`src/rtl/dds_word_tx.sv`:
```
// dds_word_tx: serializes a DATA_W-bit DDS tuning word MSB first, launched on the falling edge of a forwarded 10 MHz bit clock.
// Define DDS_WORD_TX_PARITY_EN to append one even-parity bit to each frame.
module dds_word_tx #(
  parameter int DATA_W    = 32,
  parameter int GAP_TICKS = 2
) (
  input  logic              FiftyMHz_ref_clock,
  input  logic              reset_n,
  input  logic              TenMHz_clock,
  input  logic [DATA_W-1:0] tx_data,
  input  logic              tx_valid,
  output logic              tx_ready,
  output logic              serial_clk,
  output logic              serial_data,
  output logic              serial_frame,
  output logic              tx_done
);

  localparam int CNT_W = $clog2(DATA_W + 1);
  localparam int GAP_W = (GAP_TICKS < 1) ? 1 : $clog2(GAP_TICKS + 1);

  localparam logic [CNT_W-1:0] LAST_BIT = CNT_W'(DATA_W);
  localparam logic [GAP_W-1:0] GAP_LOAD = GAP_W'(GAP_TICKS);
  localparam logic [GAP_W-1:0] GAP_ONE  = GAP_W'(1);

  localparam logic [2:0] S_IDLE   = 3'd0;
  localparam logic [2:0] S_ARMED  = 3'd1;
  localparam logic [2:0] S_SHIFT  = 3'd2;
  localparam logic [2:0] S_GAP    = 3'd3;
`ifdef DDS_WORD_TX_PARITY_EN
  localparam logic [2:0] S_PARITY = 3'd4;
`endif

  logic [2:0]        state_q,   state_d;
  logic [DATA_W-1:0] shift_q,   shift_d;
  logic [CNT_W-1:0]  bit_cnt_q, bit_cnt_d;
  logic [GAP_W-1:0]  gap_cnt_q, gap_cnt_d;
  logic              data_q,    data_d;
  logic              frame_q,   frame_d;
  logic              done_q,    done_d;
  logic              ten_clk_q;
  logic              tick;
  logic              end_frame;
`ifdef DDS_WORD_TX_PARITY_EN
  logic              parity_q,  parity_d;
`endif

  // Falling edge of the bit clock: the receiver samples on the following rising edge.
  assign tick = ten_clk_q & ~TenMHz_clock;

  assign tx_ready     = (state_q == S_IDLE);
  assign serial_clk   = ten_clk_q;
  assign serial_data  = data_q;
  assign serial_frame = frame_q;
  assign tx_done      = done_q;

  always_comb begin
    state_d   = state_q;
    shift_d   = shift_q;
    bit_cnt_d = bit_cnt_q;
    gap_cnt_d = gap_cnt_q;
    data_d    = data_q;
    frame_d   = frame_q;
    done_d    = 1'b0;
    end_frame = 1'b0;
`ifdef DDS_WORD_TX_PARITY_EN
    parity_d  = parity_q;
`endif

    case (state_q)
      S_IDLE: begin
        if (tx_valid) begin
          shift_d   = tx_data;
          bit_cnt_d = '0;
          state_d   = S_ARMED;
`ifdef DDS_WORD_TX_PARITY_EN
          parity_d  = ^tx_data;
`endif
        end
      end

      S_ARMED: begin
        if (tick) begin
          frame_d   = 1'b1;
          data_d    = shift_q[DATA_W-1];
          shift_d   = shift_q << 1;
          bit_cnt_d = CNT_W'(1);
          state_d   = S_SHIFT;
        end
      end

      // bit_cnt_q counts bits already on the line, so LAST_BIT means bit 0 has had its full period.
      S_SHIFT: begin
        if (tick) begin
          if (bit_cnt_q == LAST_BIT) begin
`ifdef DDS_WORD_TX_PARITY_EN
            data_d  = parity_q;
            state_d = S_PARITY;
`else
            end_frame = 1'b1;
`endif
          end else begin
            data_d    = shift_q[DATA_W-1];
            shift_d   = shift_q << 1;
            bit_cnt_d = bit_cnt_q + 1'b1;
          end
        end
      end

`ifdef DDS_WORD_TX_PARITY_EN
      S_PARITY: begin
        if (tick) begin
          end_frame = 1'b1;
        end
      end
`endif

      S_GAP: begin
        if (tick) begin
          if (gap_cnt_q == GAP_ONE) begin
            state_d = S_IDLE;
            done_d  = 1'b1;
          end else begin
            gap_cnt_d = gap_cnt_q - 1'b1;
          end
        end
      end

      default: state_d = S_IDLE;
    endcase

    // With no gap configured the frame-ending tick completes the word directly.
    if (end_frame) begin
      frame_d   = 1'b0;
      data_d    = 1'b0;
      bit_cnt_d = '0;
      if (GAP_TICKS == 0) begin
        state_d = S_IDLE;
        done_d  = 1'b1;
      end else begin
        state_d   = S_GAP;
        gap_cnt_d = GAP_LOAD;
      end
    end
  end

  always_ff @(posedge FiftyMHz_ref_clock or negedge reset_n) begin
    if (!reset_n) begin
      state_q   <= S_IDLE;
      shift_q   <= '0;
      bit_cnt_q <= '0;
      gap_cnt_q <= '0;
      data_q    <= 1'b0;
      frame_q   <= 1'b0;
      done_q    <= 1'b0;
      ten_clk_q <= 1'b0;
    end else begin
      state_q   <= state_d;
      shift_q   <= shift_d;
      bit_cnt_q <= bit_cnt_d;
      gap_cnt_q <= gap_cnt_d;
      data_q    <= data_d;
      frame_q   <= frame_d;
      done_q    <= done_d;
      ten_clk_q <= TenMHz_clock;
    end
  end

`ifdef DDS_WORD_TX_PARITY_EN
  always_ff @(posedge FiftyMHz_ref_clock or negedge reset_n) begin
    if (!reset_n) begin
      parity_q <= 1'b0;
    end else begin
      parity_q <= parity_d;
    end
  end
`endif

endmodule

```
`config.mk`:
```
export PLATFORM = asap7
export DESIGN_NAME = dds_word_tx
export DESIGN_NICKNAME = d
export VERILOG_FILES = /design/src/rtl/dds_word_tx.sv
export SDC_FILE = /design/constraint.sdc
export NUM_CORES = 1
export LEC_CHECK = 0
export BUFFER_PORTS_ARGS = -buffer_cell BUFx4_ASAP7_75t_R
export CORE_UTILIZATION = 51
export CORNER = TC
export CTS_CLUSTER_SIZE = 14
export DETAILED_ROUTE_END_ITERATION = 10
export PLACE_DENSITY = 0.85
export SETUP_SLACK_MARGIN = 15.0
export SYNTH_ARGS = -nofsm -noshare
export SYNTH_HDL_FRONTEND = slang
export SYNTH_SLANG_ARGS = --single-unit
```
`constraint.sdc`:
```
# times in ps, capacitances in fF
create_clock -name FiftyMHz_ref_clock -period 780 [get_ports FiftyMHz_ref_clock]
set_input_delay 78 -clock FiftyMHz_ref_clock [delete_from_list [all_inputs] [get_ports FiftyMHz_ref_clock]]
set_output_delay 78 -clock FiftyMHz_ref_clock [all_outputs]
set_load 0.5 [all_outputs]
```
`asap7_excerpts/config.mk`:
```
# Some lines of asap7/config.mk
# The design's config.mk overrides what is set with ?=.
export DONT_USE_CELLS          = *x1p*_ASAP7* *xp*_ASAP7*
export DONT_USE_CELLS          += SDF* ICG*
export PLACE_DENSITY ?= 0.60
export MIN_ROUTING_LAYER       ?= M2
export MIN_CLK_ROUTING_LAYER   ?= M4
export MAX_ROUTING_LAYER       ?= M7
```
`asap7_excerpts/tech.lef`:
```
# Some lines of asap7/lef/asap7_tech_1x_201209.lef
LAYER M2
  TYPE ROUTING ;
  DIRECTION HORIZONTAL ;
  WIDTH 0.018 ;
  PITCH 0.045 0.036 ;
END M2
LAYER M3
  TYPE ROUTING ;
  DIRECTION VERTICAL ;
  PITCH 0.036 ;
  WIDTH 0.018 ;
END M3
LAYER M4
  TYPE ROUTING ;
  DIRECTION HORIZONTAL ;
  PITCH 0.048 ;
  WIDTH 0.024 ;
END M4
LAYER M5
  TYPE ROUTING ;
  DIRECTION VERTICAL ;
  PITCH 0.048 ;
  WIDTH 0.024 ;
END M5
LAYER M6
  TYPE ROUTING ;
  DIRECTION HORIZONTAL ;
  PITCH 0.064 ;
  WIDTH 0.032 ;
END M6
LAYER M7
  TYPE ROUTING ;
  DIRECTION VERTICAL ;
  PITCH 0.064 ;
  WIDTH 0.032 ;
  TYPE ROUTING ;
  DIRECTION VERTICAL ;
END M7
# Some lines of asap7/lef/asap7sc7p5t_28_R_1x_220121a.lef
SITE asap7sc7p5t
  CLASS CORE ;
  SIZE 0.054 BY 0.270 ;
END asap7sc7p5t
```
`asap7_excerpts/setRC.tcl`:
```
# Some lines of asap7/setRC.tcl
# Resistance in kohm and capacitance in fF, per um of wire. Final timing uses extracted values instead.
set_layer_rc -layer M2 -resistance 4.62311E-02 -capacitance 1.84542E-01
set_layer_rc -layer M3 -resistance 3.63251E-02 -capacitance 1.53955E-01
set_layer_rc -layer M4 -resistance 2.03083E-02 -capacitance 1.89434E-01
set_layer_rc -layer M5 -resistance 1.93005E-02 -capacitance 1.71593E-01
set_layer_rc -layer M6 -resistance 1.18619E-02 -capacitance 1.76146E-01
set_layer_rc -layer M7 -resistance 1.25311E-02 -capacitance 1.47030E-01
set_wire_rc -signal -resistance 3.23151E-02 -capacitance 1.73323E-01
set_wire_rc -clock -resistance 5.13971E-02 -capacitance 1.44549E-01
```
`asap7_excerpts/cells.lib`:
```
/* Parts of the Liberty data used for synthesis and timing (excerpt, values as in the source).
   Cells: for some kinds of gate, the type with the most total area after synthesis (run 1). It also
   covers part of the worst setup path after synthesis (run 1). Some of that path's arcs have their
   delay table, in full. The other tables are samples, cut to their first index points. Units and
   nominal conditions, the same in each file, are given once. Other cells, attributes and tables are
   omitted. */
/* asap7/lib/NLDM/asap7sc7p5t_AO_RVT_TT_nldm_211120.lib.gz */
library (asap7sc7p5t_AO_RVT_TT_nldm_211120) {
  delay_model : table_lookup;
  capacitive_load_unit (1,ff);
  leakage_power_unit : "1pW";
  time_unit : "1ps";
  voltage_unit : "1V";
  input_threshold_pct_fall : 50;
  input_threshold_pct_rise : 50;
  nom_temperature : 25;
  nom_voltage : 0.7;
  output_threshold_pct_fall : 50;
  output_threshold_pct_rise : 50;
  slew_lower_threshold_pct_fall : 10;
  slew_lower_threshold_pct_rise : 10;
  slew_upper_threshold_pct_fall : 90;
  slew_upper_threshold_pct_rise : 90;
  operating_conditions (PVT_0P7V_25C) {
    process : 1;
    temperature : 25;
    voltage : 0.7;
  }
  cell (AOI21x1_ASAP7_75t_R) {
    area : 0.11664;
    leakage_power () {
      value : 126.959;
    }
    pin (Y) {
      direction : output;
      function : "(!A1 * !B) + (!A2 * !B)";
    }
    pin (A1) {
      direction : input;
      capacitance : 1.11252;
      rise_capacitance : 1.09883;
      fall_capacitance : 1.11252;
    }
    pin (A2) {
      direction : input;
      capacitance : 0.963289;
      rise_capacitance : 0.963289;
      fall_capacitance : 0.962465;
    }
    pin (B) {
      direction : input;
      capacitance : 1.13437;
      rise_capacitance : 1.13437;
      fall_capacitance : 1.1324;
    }
  }
}
/* asap7/lib/NLDM/asap7sc7p5t_INVBUF_RVT_TT_nldm_220122.lib.gz */
library (asap7sc7p5t_INVBUF_RVT_TT_nldm_211120) {
  lu_table_template (delay_template_7x7_x1) {
    variable_1 : input_net_transition;
    variable_2 : total_output_net_capacitance;
  }
  cell (BUFx6f_ASAP7_75t_R) {
    area : 0.1458;
    pin (Y) {
      direction : output;
      function : "A";
      timing () {
        related_pin : "A";
        timing_sense : positive_unate;
        timing_type : combinational;
        cell_rise (delay_template_7x7_x1) {
          index_1 ("5, 10, 20, 40, 80, 160, 320");
          index_2 ("2.88, 5.76, 11.52, 23.04, 46.08, 92.16, 184.32");
          values ( \
            "14.6889, 17.1104, 21.3629, 29.3102, 44.8283, 75.684, 137.297", \
            "16.4199, 18.8364, 23.095, 31.0416, 46.5694, 77.4367, 139.047", \
            "19.7255, 22.1322, 26.3731, 34.3126, 49.7557, 80.5637, 142.182", \
            "24.7103, 27.1907, 31.4782, 39.4574, 54.9336, 85.8037, 147.427", \
            "31.5073, 34.1041, 38.4662, 46.4557, 61.9693, 92.7839, 154.335", \
            "40.4254, 43.3018, 47.886, 55.9021, 71.342, 102.21, 164.215", \
            "51.7087, 55.0676, 60.1395, 68.4044, 83.7605, 114.497, 176.085" \
          );
        }
      }
    }
    pin (A) {
      direction : input;
      capacitance : 1.20287;
      rise_capacitance : 1.20169;
      fall_capacitance : 1.20287;
    }
  }
}
/* asap7/lib/NLDM/asap7sc7p5t_OA_RVT_TT_nldm_211120.lib.gz */
library (asap7sc7p5t_OA_RVT_TT_nldm_211120) {
  cell (OA211x2_ASAP7_75t_R) {
    area : 0.11664;
    leakage_power () {
      value : 158.446;
    }
    pin (Y) {
      direction : output;
      function : "(A1 * B * C) + (A2 * B * C)";
    }
    pin (A1) {
      direction : input;
      capacitance : 0.488092;
      rise_capacitance : 0.483123;
      fall_capacitance : 0.488092;
    }
    pin (A2) {
      direction : input;
      capacitance : 0.516908;
      rise_capacitance : 0.516651;
      fall_capacitance : 0.516908;
    }
    pin (B) {
      direction : input;
      capacitance : 0.393812;
      rise_capacitance : 0.393812;
      fall_capacitance : 0.387549;
    }
    pin (C) {
      direction : input;
      capacitance : 0.404454;
      rise_capacitance : 0.404454;
      fall_capacitance : 0.395856;
    }
  }
}
/* asap7/lib/NLDM/asap7sc7p5t_SEQ_RVT_TT_nldm_220123.lib */
library (asap7sc7p5t_SEQ_RVT_TT_nldm_220123) {
  lu_table_template (delay_template_7x7) {
    variable_1 : input_net_transition;
    variable_2 : total_output_net_capacitance;
  }
  power_lut_template (passive_power_template_7x1) {
    variable_1 : input_transition_time;
  }
  cell (DFFASRHQNx1_ASAP7_75t_R) {
    area : 0.37908;
    leakage_power () {
      value : 288.555;
    }
    pin (QN) {
      direction : output;
      function : "IQN";
      timing () {
        related_pin : "CLK";
        timing_sense : non_unate;
        timing_type : rising_edge;
        cell_rise (delay_template_7x7) {
          index_1 ("5, 10, 20, 40, 80, 160, 320");
          index_2 ("0.72, 1.44, 2.88, 5.76, 11.52, 23.04, 46.08");
          values ( \
            "51.286, 56.4726, 65.0016, 79.1087, 103.387, 149.391, 240.437", \
            "53.0107, 58.1956, 66.7304, 80.8384, 105.117, 151.12, 242.151", \
            "56.3661, 61.5683, 70.0939, 84.197, 108.496, 154.343, 245.679", \
            "61.9452, 67.1315, 75.668, 89.7751, 114.05, 160.054, 251.087", \
            "69.8395, 75.034, 83.5705, 97.6775, 121.97, 167.944, 259.157", \
            "80.5917, 85.7686, 94.3048, 108.414, 132.658, 178.637, 269.669", \
            "94.6007, 99.7828, 108.309, 122.414, 146.703, 192.672, 283.54" \
          );
        }
      }
    }
    pin (CLK) {
      direction : input;
      capacitance : 0.462899;
      rise_capacitance : 0.462899;
      fall_capacitance : 0.461096;
      internal_power () {
        when : "(!D * !RESETN * !SETN * !QN)";
        rise_power (passive_power_template_7x1) {
          index_1 ("5, 10");
          values ( \
            "0.267014, 0.264108" \
          );
        }
      }
    }
    pin (D) {
      direction : input;
      capacitance : 0.561679;
      rise_capacitance : 0.561679;
      fall_capacitance : 0.558755;
    }
    pin (RESETN) {
      direction : input;
      capacitance : 0.73979;
      rise_capacitance : 0.73979;
      fall_capacitance : 0.737324;
    }
    pin (SETN) {
      direction : input;
      capacitance : 1.07945;
      rise_capacitance : 1.07724;
      fall_capacitance : 1.07945;
    }
    ff (IQN,IQNN) {
      clear : "!SETN";
      clocked_on : "CLK";
      next_state : "!D";
      preset : "!RESETN";
    }
  }
}
/* asap7/lib/NLDM/asap7sc7p5t_SIMPLE_RVT_TT_nldm_211120.lib.gz */
library (asap7sc7p5t_SIMPLE_RVT_TT_nldm_211120) {
  lu_table_template (delay_template_7x7_x1) {
    variable_1 : input_net_transition;
    variable_2 : total_output_net_capacitance;
  }
  cell (AND4x1_ASAP7_75t_R) {
    area : 0.10206;
    pin (Y) {
      direction : output;
      function : "(A * B * C * D)";
      timing () {
        related_pin : "A";
        timing_sense : positive_unate;
        timing_type : combinational;
        cell_rise (delay_template_7x7_x1) {
          index_1 ("5, 10, 20, 40, 80, 160, 320");
          index_2 ("0.72, 1.44, 2.88, 5.76, 11.52, 23.04, 46.08");
          values ( \
            "26.4162, 30.5538, 37.5555, 49.8117, 72.9478, 118.481, 209.32", \
            "27.5484, 31.7214, 38.6715, 50.9295, 74.0567, 119.622, 210.427", \
            "30.1695, 34.3027, 41.2806, 53.5437, 76.6847, 122.23, 213.064", \
            "35.3455, 39.5415, 46.5247, 58.8428, 82.0134, 127.564, 218.403", \
            "42.5399, 46.7576, 53.8977, 66.5194, 89.9489, 135.52, 226.378", \
            "53.2209, 57.5079, 64.6794, 77.1649, 100.572, 146.763, 237.737", \
            "67.9885, 72.8673, 80.2046, 92.7084, 116.077, 162.231, 253.796" \
          );
        }
      }
    }
    pin (A) {
      direction : input;
      capacitance : 0.59462;
      rise_capacitance : 0.593463;
      fall_capacitance : 0.59462;
    }
    pin (B) {
      direction : input;
      capacitance : 0.552521;
      rise_capacitance : 0.552521;
      fall_capacitance : 0.541169;
    }
    pin (C) {
      direction : input;
      capacitance : 0.549304;
      rise_capacitance : 0.549304;
      fall_capacitance : 0.53609;
    }
    pin (D) {
      direction : input;
      capacitance : 0.567779;
      rise_capacitance : 0.567779;
      fall_capacitance : 0.554802;
    }
  }
  cell (NOR2x1_ASAP7_75t_R) {
    area : 0.08748;
    leakage_power () {
      value : 82.0628;
    }
    pin (Y) {
      direction : output;
      function : "(!A * !B)";
    }
    pin (A) {
      direction : input;
      capacitance : 1.00136;
      rise_capacitance : 0.963743;
      fall_capacitance : 1.00136;
    }
    pin (B) {
      direction : input;
      capacitance : 1.01718;
      rise_capacitance : 1.01718;
      fall_capacitance : 1.01471;
    }
  }
}
```
* The excerpt's cells in the synthesized netlist (run 1)
Cells by type:
- DFFASRHQNx1 | count 46, area of all instances 17.438 µm²
- OA211x2 | count 34, area of all instances 3.966 µm²
- AOI21x1 | count 33, area of all instances 3.849 µm²
- NOR2x1 | count 32, area of all instances 2.799 µm²
- BUFx6f | count 3, area of all instances 0.437 µm²
- AND4x1 | count 3, area of all instances 0.306 µm²
- other types (25) | count 123, area of all instances 11.197 µm²
- total | count 274, area of all instances 39.993 µm²

* Worst setup path after synthesis (run 1), arc by arc
Ideal clock, no wire load.
Launch: kind reg-to-reg, launch clock arrival 0.0 ps
Arcs:
- DFFASRHQNx1 | pins CLK -> QN, edge in and out rise -> rise, input transition 0.0 ps, fanout 6, load capacitance 3.81 fF, arc delay 67.8 ps, output arrival 67.8 ps
- AND4x1 | pins A -> Y, edge in and out rise -> rise, input transition 47.1 ps, fanout 2, load capacitance 1.76 fF, arc delay 42.4 ps, output arrival 110.2 ps
- AND3x1 | pins C -> Y, edge in and out rise -> rise, input transition 24.2 ps, fanout 1, load capacitance 1.20 fF, arc delay 29.2 ps, output arrival 139.4 ps
- BUFx6f | pins A -> Y, edge in and out rise -> rise, input transition 17.3 ps, fanout 10, load capacitance 5.71 fF, arc delay 21.2 ps, output arrival 160.6 ps
- OAI21x1 | pins A2 -> Y, edge in and out rise -> fall, input transition 12.8 ps, fanout 5, load capacitance 8.68 fF, arc delay 32.6 ps, output arrival 193.2 ps
- BUFx12f | pins A -> Y, edge in and out fall -> fall, input transition 59.3 ps, fanout 10, load capacitance 11.13 fF, arc delay 33.9 ps, output arrival 227.1 ps
- AOI21x1 | pins A1 -> Y, edge in and out fall -> rise, input transition 13.8 ps, fanout 1, load capacitance 0.56 fF, arc delay 11.1 ps, output arrival 238.2 ps
At the end point: data arrival time 238.2 ps, data required time 757.2 ps, path slack 519.0 ps

==> impl_metrics.prom, run 1 <==
# TYPE chip_impl_metric gauge
chip_impl_metric{name="critical_path.max_stage_delay",unit="ps"} 162
chip_impl_metric{name="setup_violations",unit=""} 0
chip_impl_metric{name="synth_adder_area_share",unit="%"} 0
chip_impl_metric{name="switchingPower",unit="uW"} 171
chip_impl_metric{name="route.m3.wl",unit="microns"} 351
chip_impl_info{name="outcome",value="finished, final reports clean"} 1
chip_impl_info{name="cp_startpoint_kind",value="register"} 1
chip_impl_metric{name="detail_route.iter0.violations",unit=""} 181
chip_impl_info{name="mostFrequentLayoutCells",value="DFFASRHQNx1, TIEHIx1, AO21x1, BUFx4, OA211x2"} 1
chip_impl_metric{name="globalRouteTotalUtil",unit="%"} 7.61
chip_impl_metric{name="yosysUniqueCellTypes",unit=""} 31
chip_impl_metric{name="drt_drc_violations_left",unit=""} 0
chip_impl_metric{name="min_delay_path_depth",unit=""} 1
chip_impl_metric{name="cts.hold.buffers_added",unit=""} 0
chip_impl_metric{name="switching_share",unit="%"} 43.9
chip_impl_metric{name="syn_to_layout_area_delta",unit="%"} 15.4
chip_impl_metric{name="fp-row-count",unit=""} 32
chip_impl_metric{name="drtPass1Iterations",unit=""} 3
chip_impl_metric{name="postSynthRegisterBits",unit=""} 46
chip_impl_metric{name="post_synth_xor_area_fraction",unit="%"} 0.401
chip_impl_metric{name="post-route-util",unit="%"} 60.7
chip_impl_metric{name="wire_per_inst",unit="microns"} 1.76
chip_impl_metric{name="yosys_warnings",unit=""} 1
chip_impl_metric{name="layout_worst_path_cycle_share",unit="%"} 55.3
chip_impl_metric{name="antennaDiodeCount",unit=""} 0
chip_impl_info{name="criticalPathCategory",value="reg -> reg"} 1
chip_impl_metric{name="synth_compound_area_share",unit="%"} 32.3
chip_impl_metric{name="power.clock.fraction",unit="%"} 9.7
chip_impl_metric{name="finish.net_count",unit=""} 379
chip_impl_metric{name="place_congestion",unit=""} 0.507
chip_impl_metric{name="reg2reg_depth",unit=""} 4
chip_impl_metric{name="dpl_cell_area",unit="sq um"} 45.4
chip_impl_metric{name="finish.instance_area",unit="sq um"} 46.1
chip_impl_metric{name="numClockSinks",unit=""} 46
chip_impl_metric{name="cts_setup_buffers",unit=""} 0
chip_impl_metric{name="maximum_count_of_clock_buffers_along_a_single_path",unit=""} 2
chip_impl_metric{name="die_x",unit="microns"} 10.9
chip_impl_metric{name="yosysSeqAreaShare",unit="%"} 43.6
chip_impl_metric{name="ant_nets",unit=""} 0
chip_impl_metric{name="postSynthCellCount",unit=""} 274
chip_impl_metric{name="comb_power_share",unit="%"} 55.8
chip_impl_metric{name="num_vias",unit=""} 2886
chip_impl_metric{name="cts.clk_slew.worst_paths",unit="ps"} 45
chip_impl_metric{name="syn_area",unit="sq um"} 40.0
chip_impl_metric{name="io-pin-count",unit=""} 41
chip_impl_info{name="netlist.top_cell.by_area",value="DFFASRHQNx1"} 1
chip_impl_metric{name="drv_cap",unit=""} 0
chip_impl_metric{name="grt_first_pass_wirelength",unit="microns"} 1220
chip_impl_metric{name="worst-slew-pin-transition",unit="ps"} 286
chip_impl_metric{name="relSlewSlack",unit="%"} 10.8
chip_impl_info{name="worst_path_max_delay_cell",value="NAND2x1"} 1
chip_impl_info{name="endpoint_kind",value="register"} 1
chip_impl_metric{name="m4_length",unit="microns"} 69
chip_impl_metric{name="post-dp-hpwl",unit="microns"} 476
chip_impl_info{name="timing.hold.worst.class",value="in -> reg"} 1
chip_impl_metric{name="post-route-worst-setup-slack",unit="ps"} 348
chip_impl_metric{name="gr-total-overflow",unit=""} 0
chip_impl_metric{name="finalWorstPathRequiredPeriod",unit="ps"} 432
chip_impl_metric{name="synth_top_cell_area_share",unit="%"} 43.6
chip_impl_metric{name="finalWirelength",unit="microns"} 719
chip_impl_metric{name="power_density",unit="mW/mm^2"} 8460
chip_impl_metric{name="clock.fmax",unit="MHz"} 2320
chip_impl_metric{name="final.setup.tns",unit="ps"} 0
chip_impl_metric{name="fin_worst_skew",unit="ps"} 6.68
chip_impl_metric{name="wl_m2",unit="microns"} 264
chip_impl_metric{name="first_global_vias",unit=""} 2681
chip_impl_metric{name="cts_buffers",unit=""} 5
chip_impl_metric{name="pins_over_their_slew_limit",unit=""} 0
chip_impl_metric{name="floorplan.die.height",unit="microns"} 10.9
chip_impl_metric{name="cellInternalPower",unit="uW"} 219
chip_impl_metric{name="p_leak",unit="uW"} 0.0303
chip_impl_metric{name="drive_gt1_share",unit="%"} 27.3
chip_impl_metric{name="floorplan.die_area",unit="sq um"} 118
chip_impl_info{name="post_synth_main_area_contributors",value="DFFASRHQNx1, OA211x2, AOI21x1"} 1
chip_impl_metric{name="place.port_buffers",unit=""} 40
chip_impl_info{name="cell_breakdown_of_the_critical_path",value="NAND2x1, OAI21x1, BUFx3, AOI21x1"} 1
chip_impl_metric{name="crit_arrival",unit="ps"} 469
chip_impl_info{name="largest_family_of_logic_cells_by_synthesized_area",value="compound AO/OA/AOI/OAI gates"} 1
chip_impl_metric{name="maximum_fanout_along_the_worst_path",unit=""} 43
chip_impl_metric{name="synth_simple_gate_area_share",unit="%"} 15.2
chip_impl_metric{name="via_per_inst",unit=""} 7.07
chip_impl_metric{name="h-tree-depth",unit=""} 2
chip_impl_metric{name="grt_max_degree",unit=""} 63
chip_impl_info{name="cts_root_buffer",value="BUFx2"} 1
chip_impl_metric{name="total_of_cells_resized_after_clock_tree_synthesis",unit=""} 0
chip_impl_metric{name="synthesis.area_per_instance",unit="sq um"} 0.146
chip_impl_metric{name="place_worst_setup_slack",unit="ps"} 367
chip_impl_metric{name="finalHoldViolCount",unit=""} 0
chip_impl_info{name="cts_tree",value="built"} 1
chip_impl_metric{name="placeableCoreArea",unit="sq um"} 76.0
chip_impl_metric{name="p_seq_share",unit="%"} 34.5
chip_impl_metric{name="effective_utilization_at_floorplan",unit="%"} 52.6
chip_impl_metric{name="irDropWorstVdd",unit="mV"} 3.28
chip_impl_info{name="unrepaired_setup_endpoints_after_global_routing",value="no"} 1
chip_impl_metric{name="clk_latency",unit="ps"} 59
chip_impl_metric{name="worstPathRequired",unit="ps"} 818
[synth_stat cells]
library cell / n
AND2x2: 3
AND3x1: 9
AND4x1: 3
AND5x1: 1
AO21x1: 40
AO21x2: 1
AO221x1: 1
AO32x1: 3
AOI211x1: 1
AOI21x1: 33
AOI22x1: 1
BUFx12f: 3
BUFx2: 15
BUFx3: 3
BUFx4f: 1
BUFx6f: 3
DFFASRHQNx1: 46
INVx1: 14
INVx2: 1
NAND2x1: 5
NAND3x1: 1
NOR2x1: 32
NOR3x1: 2
OA211x2: 34
OA21x2: 2
OAI21x1: 4
OR2x2: 2
OR3x1: 7
OR4x1: 1
TIEHIx1: 1
XOR2x2: 1
[critical path, delay by kind of cell (launching register included)]
kind,cells,cell delay [ps]
simple gates,1,162
buf+inv,1,65
flops,1,118
compound gates,2,46
[power groups by stage]
stage,Combinational [uW],Clock (uW),Sequential (uW)
global placement,214,0,137
global route,229,40.2,137
finish,218,38.0,135
detailed placement,216,0,137
CTS,217,38.2,135
floorplan,220,0,127
[per-stage QoR]
| stage | cells | total power [uW] | hold WS, ps |
|---|---|---|---|
| floorplan | 319 | 347 | 56.8 |
| global placement | 400 | 350 | 66.6 |
| detailed placement | 400 | 353 | 68.0 |
| CTS | 408 | 389 | 24.8 |
| global route | 408 | 406 | 22.1 |
| finish | 408 | 390 | 25.4 |
[flip-flops by register name (all words and copies together), names as in the netlist]
register	cells
bit_cnt_q	6
gap_cnt_q	2
serial_clk	1
serial_data	1
serial_frame	1
shift_q	32
state_q	2
tx_done	1
[final timing paths]
check / slack (ps) / start / end
setup / recovery: 348 / state_q[0]$_DFFE_PN0P_ / shift_q[9]$_DFFE_PN0P_
hold / removal: 25 / TenMHz_clock / serial_clk$_DFF_PN0_
setup reg to reg: 348 / state_q[0]$_DFFE_PN0P_ / shift_q[9]$_DFFE_PN0P_
hold reg to reg: 63 / shift_q[18]$_DFFE_PN0P_ / shift_q[19]$_DFFE_PN0P_
max in group asynchronous: 713 / reset_n / bit_cnt_q[2]$_DFFE_PN0P_
min in group asynchronous: 31 / reset_n / shift_q[15]$_DFFE_PN0P_
[area by class of cell]
cell class,count,area (sq um)
clock inverters,2,0.190
tie cells,46,2.01
multi-input cells,187,19.1
clock buffers,6,0.569
well taps,64,1.87
fillers,414,29.9
flip-flops and latches,46,17.4
repair buffers,42,4.26
inverters,15,0.671
[layer usage]
metal / part of all wire (%) / track usage [%] / up-vias
M1: - / - / 1066
M7: 0 / 0 / -
M4: 9.6 / 2.21 / 34
M5: 4.7 / 3.13 / 0
M3: 49 / 13.9 / 168
M2: 37 / 18.3 / 1618
M6: 0 / 0 / 0
[cells by family after synthesis]
| family | Yosys count |
|---|---|
| AO/OA/AOI/OAI | 120 |
| AND/OR/NAND/NOR | 66 |
| flip-flops | 46 |
| buffers and inverters | 40 |
| XOR/XNOR | 1 |
| other | 1 |
(Power assumes the default switching activity.)
==> run 2, diff against run 1 <==
Settings changed: PLACE_DENSITY 0.85 to 0.88.
Clock period 780 ps to 365 ps, I/O delays scaled along.
==> run 2 against run 1 <==
Against the previous run: flip-flop and latch count unchanged; highest routed layer unchanged; core utilization increased by 1.1 points; clock skew fell by 0.14 ps; via count rose by 2.8%; first-iteration DRC count is 26% lower.
==> impl_metrics.prom, run 2 (same netlist as run 1, synthesis figures left out) <==
# TYPE chip_impl_metric gauge
chip_impl_metric{name="finish.net_count",unit=""} 388
chip_impl_metric{name="pins_over_their_slew_limit",unit=""} 0
chip_impl_info{name="worst_path_max_delay_cell",value="DFFASRHQNx1"} 1
chip_impl_metric{name="h-tree-depth",unit=""} 2
chip_impl_metric{name="dpl_cell_area",unit="sq um"} 46.2
chip_impl_metric{name="p_leak",unit="uW"} 0.0319
chip_impl_metric{name="numClockSinks",unit=""} 46
chip_impl_metric{name="worstPathRequired",unit="ps"} 401
chip_impl_info{name="outcome",value="finished, final reports clean"} 1
chip_impl_metric{name="antennaDiodeCount",unit=""} 0
chip_impl_metric{name="gr-total-overflow",unit=""} 0
chip_impl_info{name="cts_tree",value="built"} 1
chip_impl_metric{name="floorplan.die.height",unit="microns"} 10.9
chip_impl_metric{name="first_global_vias",unit=""} 2741
chip_impl_info{name="top_regs",value="shift_q (32), bit_cnt_q (6)"} 1
chip_impl_metric{name="hold_ws",unit="ps"} 1.70
chip_impl_metric{name="via_per_inst",unit=""} 7.11
chip_impl_info{name="endpoint_kind",value="register"} 1
chip_impl_metric{name="die_x",unit="microns"} 10.9
chip_impl_metric{name="relSlewSlack",unit="%"} 52.1
chip_impl_metric{name="io-pin-count",unit=""} 41
chip_impl_metric{name="globalRouteTotalUtil",unit="%"} 7.68
chip_impl_metric{name="drive_gt1_share",unit="%"} 29.2
chip_impl_metric{name="finalWorstPathRequiredPeriod",unit="ps"} 308
chip_impl_metric{name="effective_utilization_at_floorplan",unit="%"} 52.6
chip_impl_metric{name="grt_first_pass_wirelength",unit="microns"} 1230
chip_impl_metric{name="place.port_buffers",unit=""} 40
chip_impl_info{name="criticalPathCategory",value="reg -> reg"} 1
chip_impl_metric{name="num_vias",unit=""} 2966
chip_impl_metric{name="largest_register_ffs",unit=""} 32
chip_impl_metric{name="maximum_fanout_along_the_worst_path",unit=""} 63
chip_impl_metric{name="cts_buffers",unit=""} 5
chip_impl_metric{name="drtPass1Iterations",unit=""} 4
chip_impl_metric{name="fp-row-count",unit=""} 32
chip_impl_metric{name="drt_drc_violations_left",unit=""} 0
chip_impl_metric{name="wire_per_inst",unit="microns"} 1.75
chip_impl_metric{name="cts.hold.buffers_added",unit=""} 2
chip_impl_metric{name="timing.critical_path.buf_inv",unit=""} 2
chip_impl_info{name="unrepaired_setup_endpoints_after_global_routing",value="no"} 1
chip_impl_metric{name="fin_worst_skew",unit="ps"} 6.54
chip_impl_metric{name="power_density",unit="mW/mm^2"} 18000
chip_impl_metric{name="syn_to_layout_area_delta",unit="%"} 17.5
chip_impl_metric{name="finalWirelength",unit="microns"} 731
chip_impl_metric{name="place_worst_setup_slack",unit="ps"} 63.7
chip_impl_metric{name="worst-slew-pin-transition",unit="ps"} 153
chip_impl_info{name="top_register",value="shift_q"} 1
chip_impl_metric{name="cts.clk_slew.worst_paths",unit="ps"} 43
chip_impl_metric{name="setup_violations",unit=""} 0
chip_impl_metric{name="floorplan.die_area",unit="sq um"} 118
chip_impl_info{name="mostFrequentLayoutCells",value="DFFASRHQNx1, TIEHIx1, AO21x1, BUFx4, OA211x2"} 1
chip_impl_metric{name="irDropWorstVdd",unit="mV"} 6.05
chip_impl_info{name="cts_root_buffer",value="BUFx2"} 1
chip_impl_metric{name="post-route-worst-setup-slack",unit="ps"} 57.2
chip_impl_metric{name="fillerInstances",unit=""} 378
chip_impl_metric{name="critical_path.max_stage_delay",unit="ps"} 73
chip_impl_metric{name="detail_route.iter0.violations",unit=""} 134
chip_impl_info{name="critical-path-top-delay-family",value="flip-flops"} 1
chip_impl_info{name="timing.hold.worst.class",value="in -> async"} 1
chip_impl_metric{name="drv_cap",unit=""} 0
chip_impl_metric{name="final.setup.tns",unit="ps"} 0
chip_impl_metric{name="ant_nets",unit=""} 0
chip_impl_metric{name="placeableCoreArea",unit="sq um"} 76.0
chip_impl_metric{name="total_of_cells_resized_after_clock_tree_synthesis",unit=""} 0
chip_impl_metric{name="place_congestion",unit=""} 0.515
chip_impl_metric{name="clock.fmax",unit="MHz"} 3250
chip_impl_metric{name="finish.instance_area",unit="sq um"} 47.0
chip_impl_metric{name="maximum_count_of_clock_buffers_along_a_single_path",unit=""} 2
chip_impl_metric{name="cts_setup_buffers",unit=""} 0
chip_impl_metric{name="finalHoldViolCount",unit=""} 0
chip_impl_metric{name="clk_latency",unit="ps"} 57
chip_impl_info{name="cp_startpoint_kind",value="register"} 1
chip_impl_metric{name="crit_arrival",unit="ps"} 344
chip_impl_info{name="cell_breakdown_of_the_critical_path",value="BUFx3, XOR2x2, BUFx6f, NOR2x1, AO21x1, AOI21x1"} 1
chip_impl_metric{name="grt_max_degree",unit=""} 64
chip_impl_metric{name="layout_worst_path_cycle_share",unit="%"} 84.3
chip_impl_metric{name="post-dp-hpwl",unit="microns"} 506
-- run 2: layout make-up --
| type | instances | area [sq um] | area share (%) |
|---|---|---|---|
| Clock buffer | 6 | 0.539 | 1.15 |
| Clock inverter | 2 | 0.146 | 0.310 |
| Inverter | 15 | 0.671 | 1.43 |
| Multi-Input combinational cell | 187 | 19.1 | 40.7 |
| Sequential cell | 46 | 17.4 | 37.1 |
| Tap cell | 64 | 1.87 | 3.97 |
| Tie cell | 46 | 2.01 | 4.28 |
| Timing Repair Buffer | 51 | 5.19 | 11.0 |
-- run 2: worst reg2reg max path, stage delays in order, from the launching register on --
cell and delay [ps]:
DFFASRHQNx1 73, BUFx3 34, XOR2x2 37, BUFx6f 35, NOR2x1 68, AO21x1 29
AOI21x1 13
-- run 2: metrics by stage --
stage / utilization (%) / power, uW / cells
after floorplan: - / 741 / 319
after global placement: 60.7 / 763 / 407
after detailed placement: 60.7 / 771 / 407
after CTS: 61.8 / 843 / 417
after global routing: 61.8 / 877 / 417
final: 61.8 / 846 / 417
-- run 2: layer usage --
metal  up-vias  global-route usage (%)  wire length [microns]
M7           -                       0                      0
M6           0                       0                      0
M5           0                    2.71                     27
M4          30                    1.81                     73
M3         221                    15.5                    370
M2        1631                    17.5                    260
M1        1084                       -                      -
-- run 2: power breakdown --
group	switching, uW	internal (uW)
logic	278	214
clock network	49.6	25.5
registers	41.8	237
total	370	477
-- run 2: final timing paths --
kind	start	endpoint	cells after the start	slack, ps
min in group FiftyMHz_ref_clock	TenMHz_clock	serial_clk$_DFF_PN0_	2	4
max	state_q[1]$_DFFE_PN0P_	shift_q[8]$_DFFE_PN0P_	6	57
min	reset_n	shift_q[15]$_DFFE_PN0P_	2	2
min reg2reg	shift_q[9]$_DFFE_PN0P_	shift_q[10]$_DFFE_PN0P_	2	62
max reg2reg	state_q[1]$_DFFE_PN0P_	shift_q[8]$_DFFE_PN0P_	6	57
max in group asynchronous	reset_n	tx_done$_DFF_PN0_	2	319
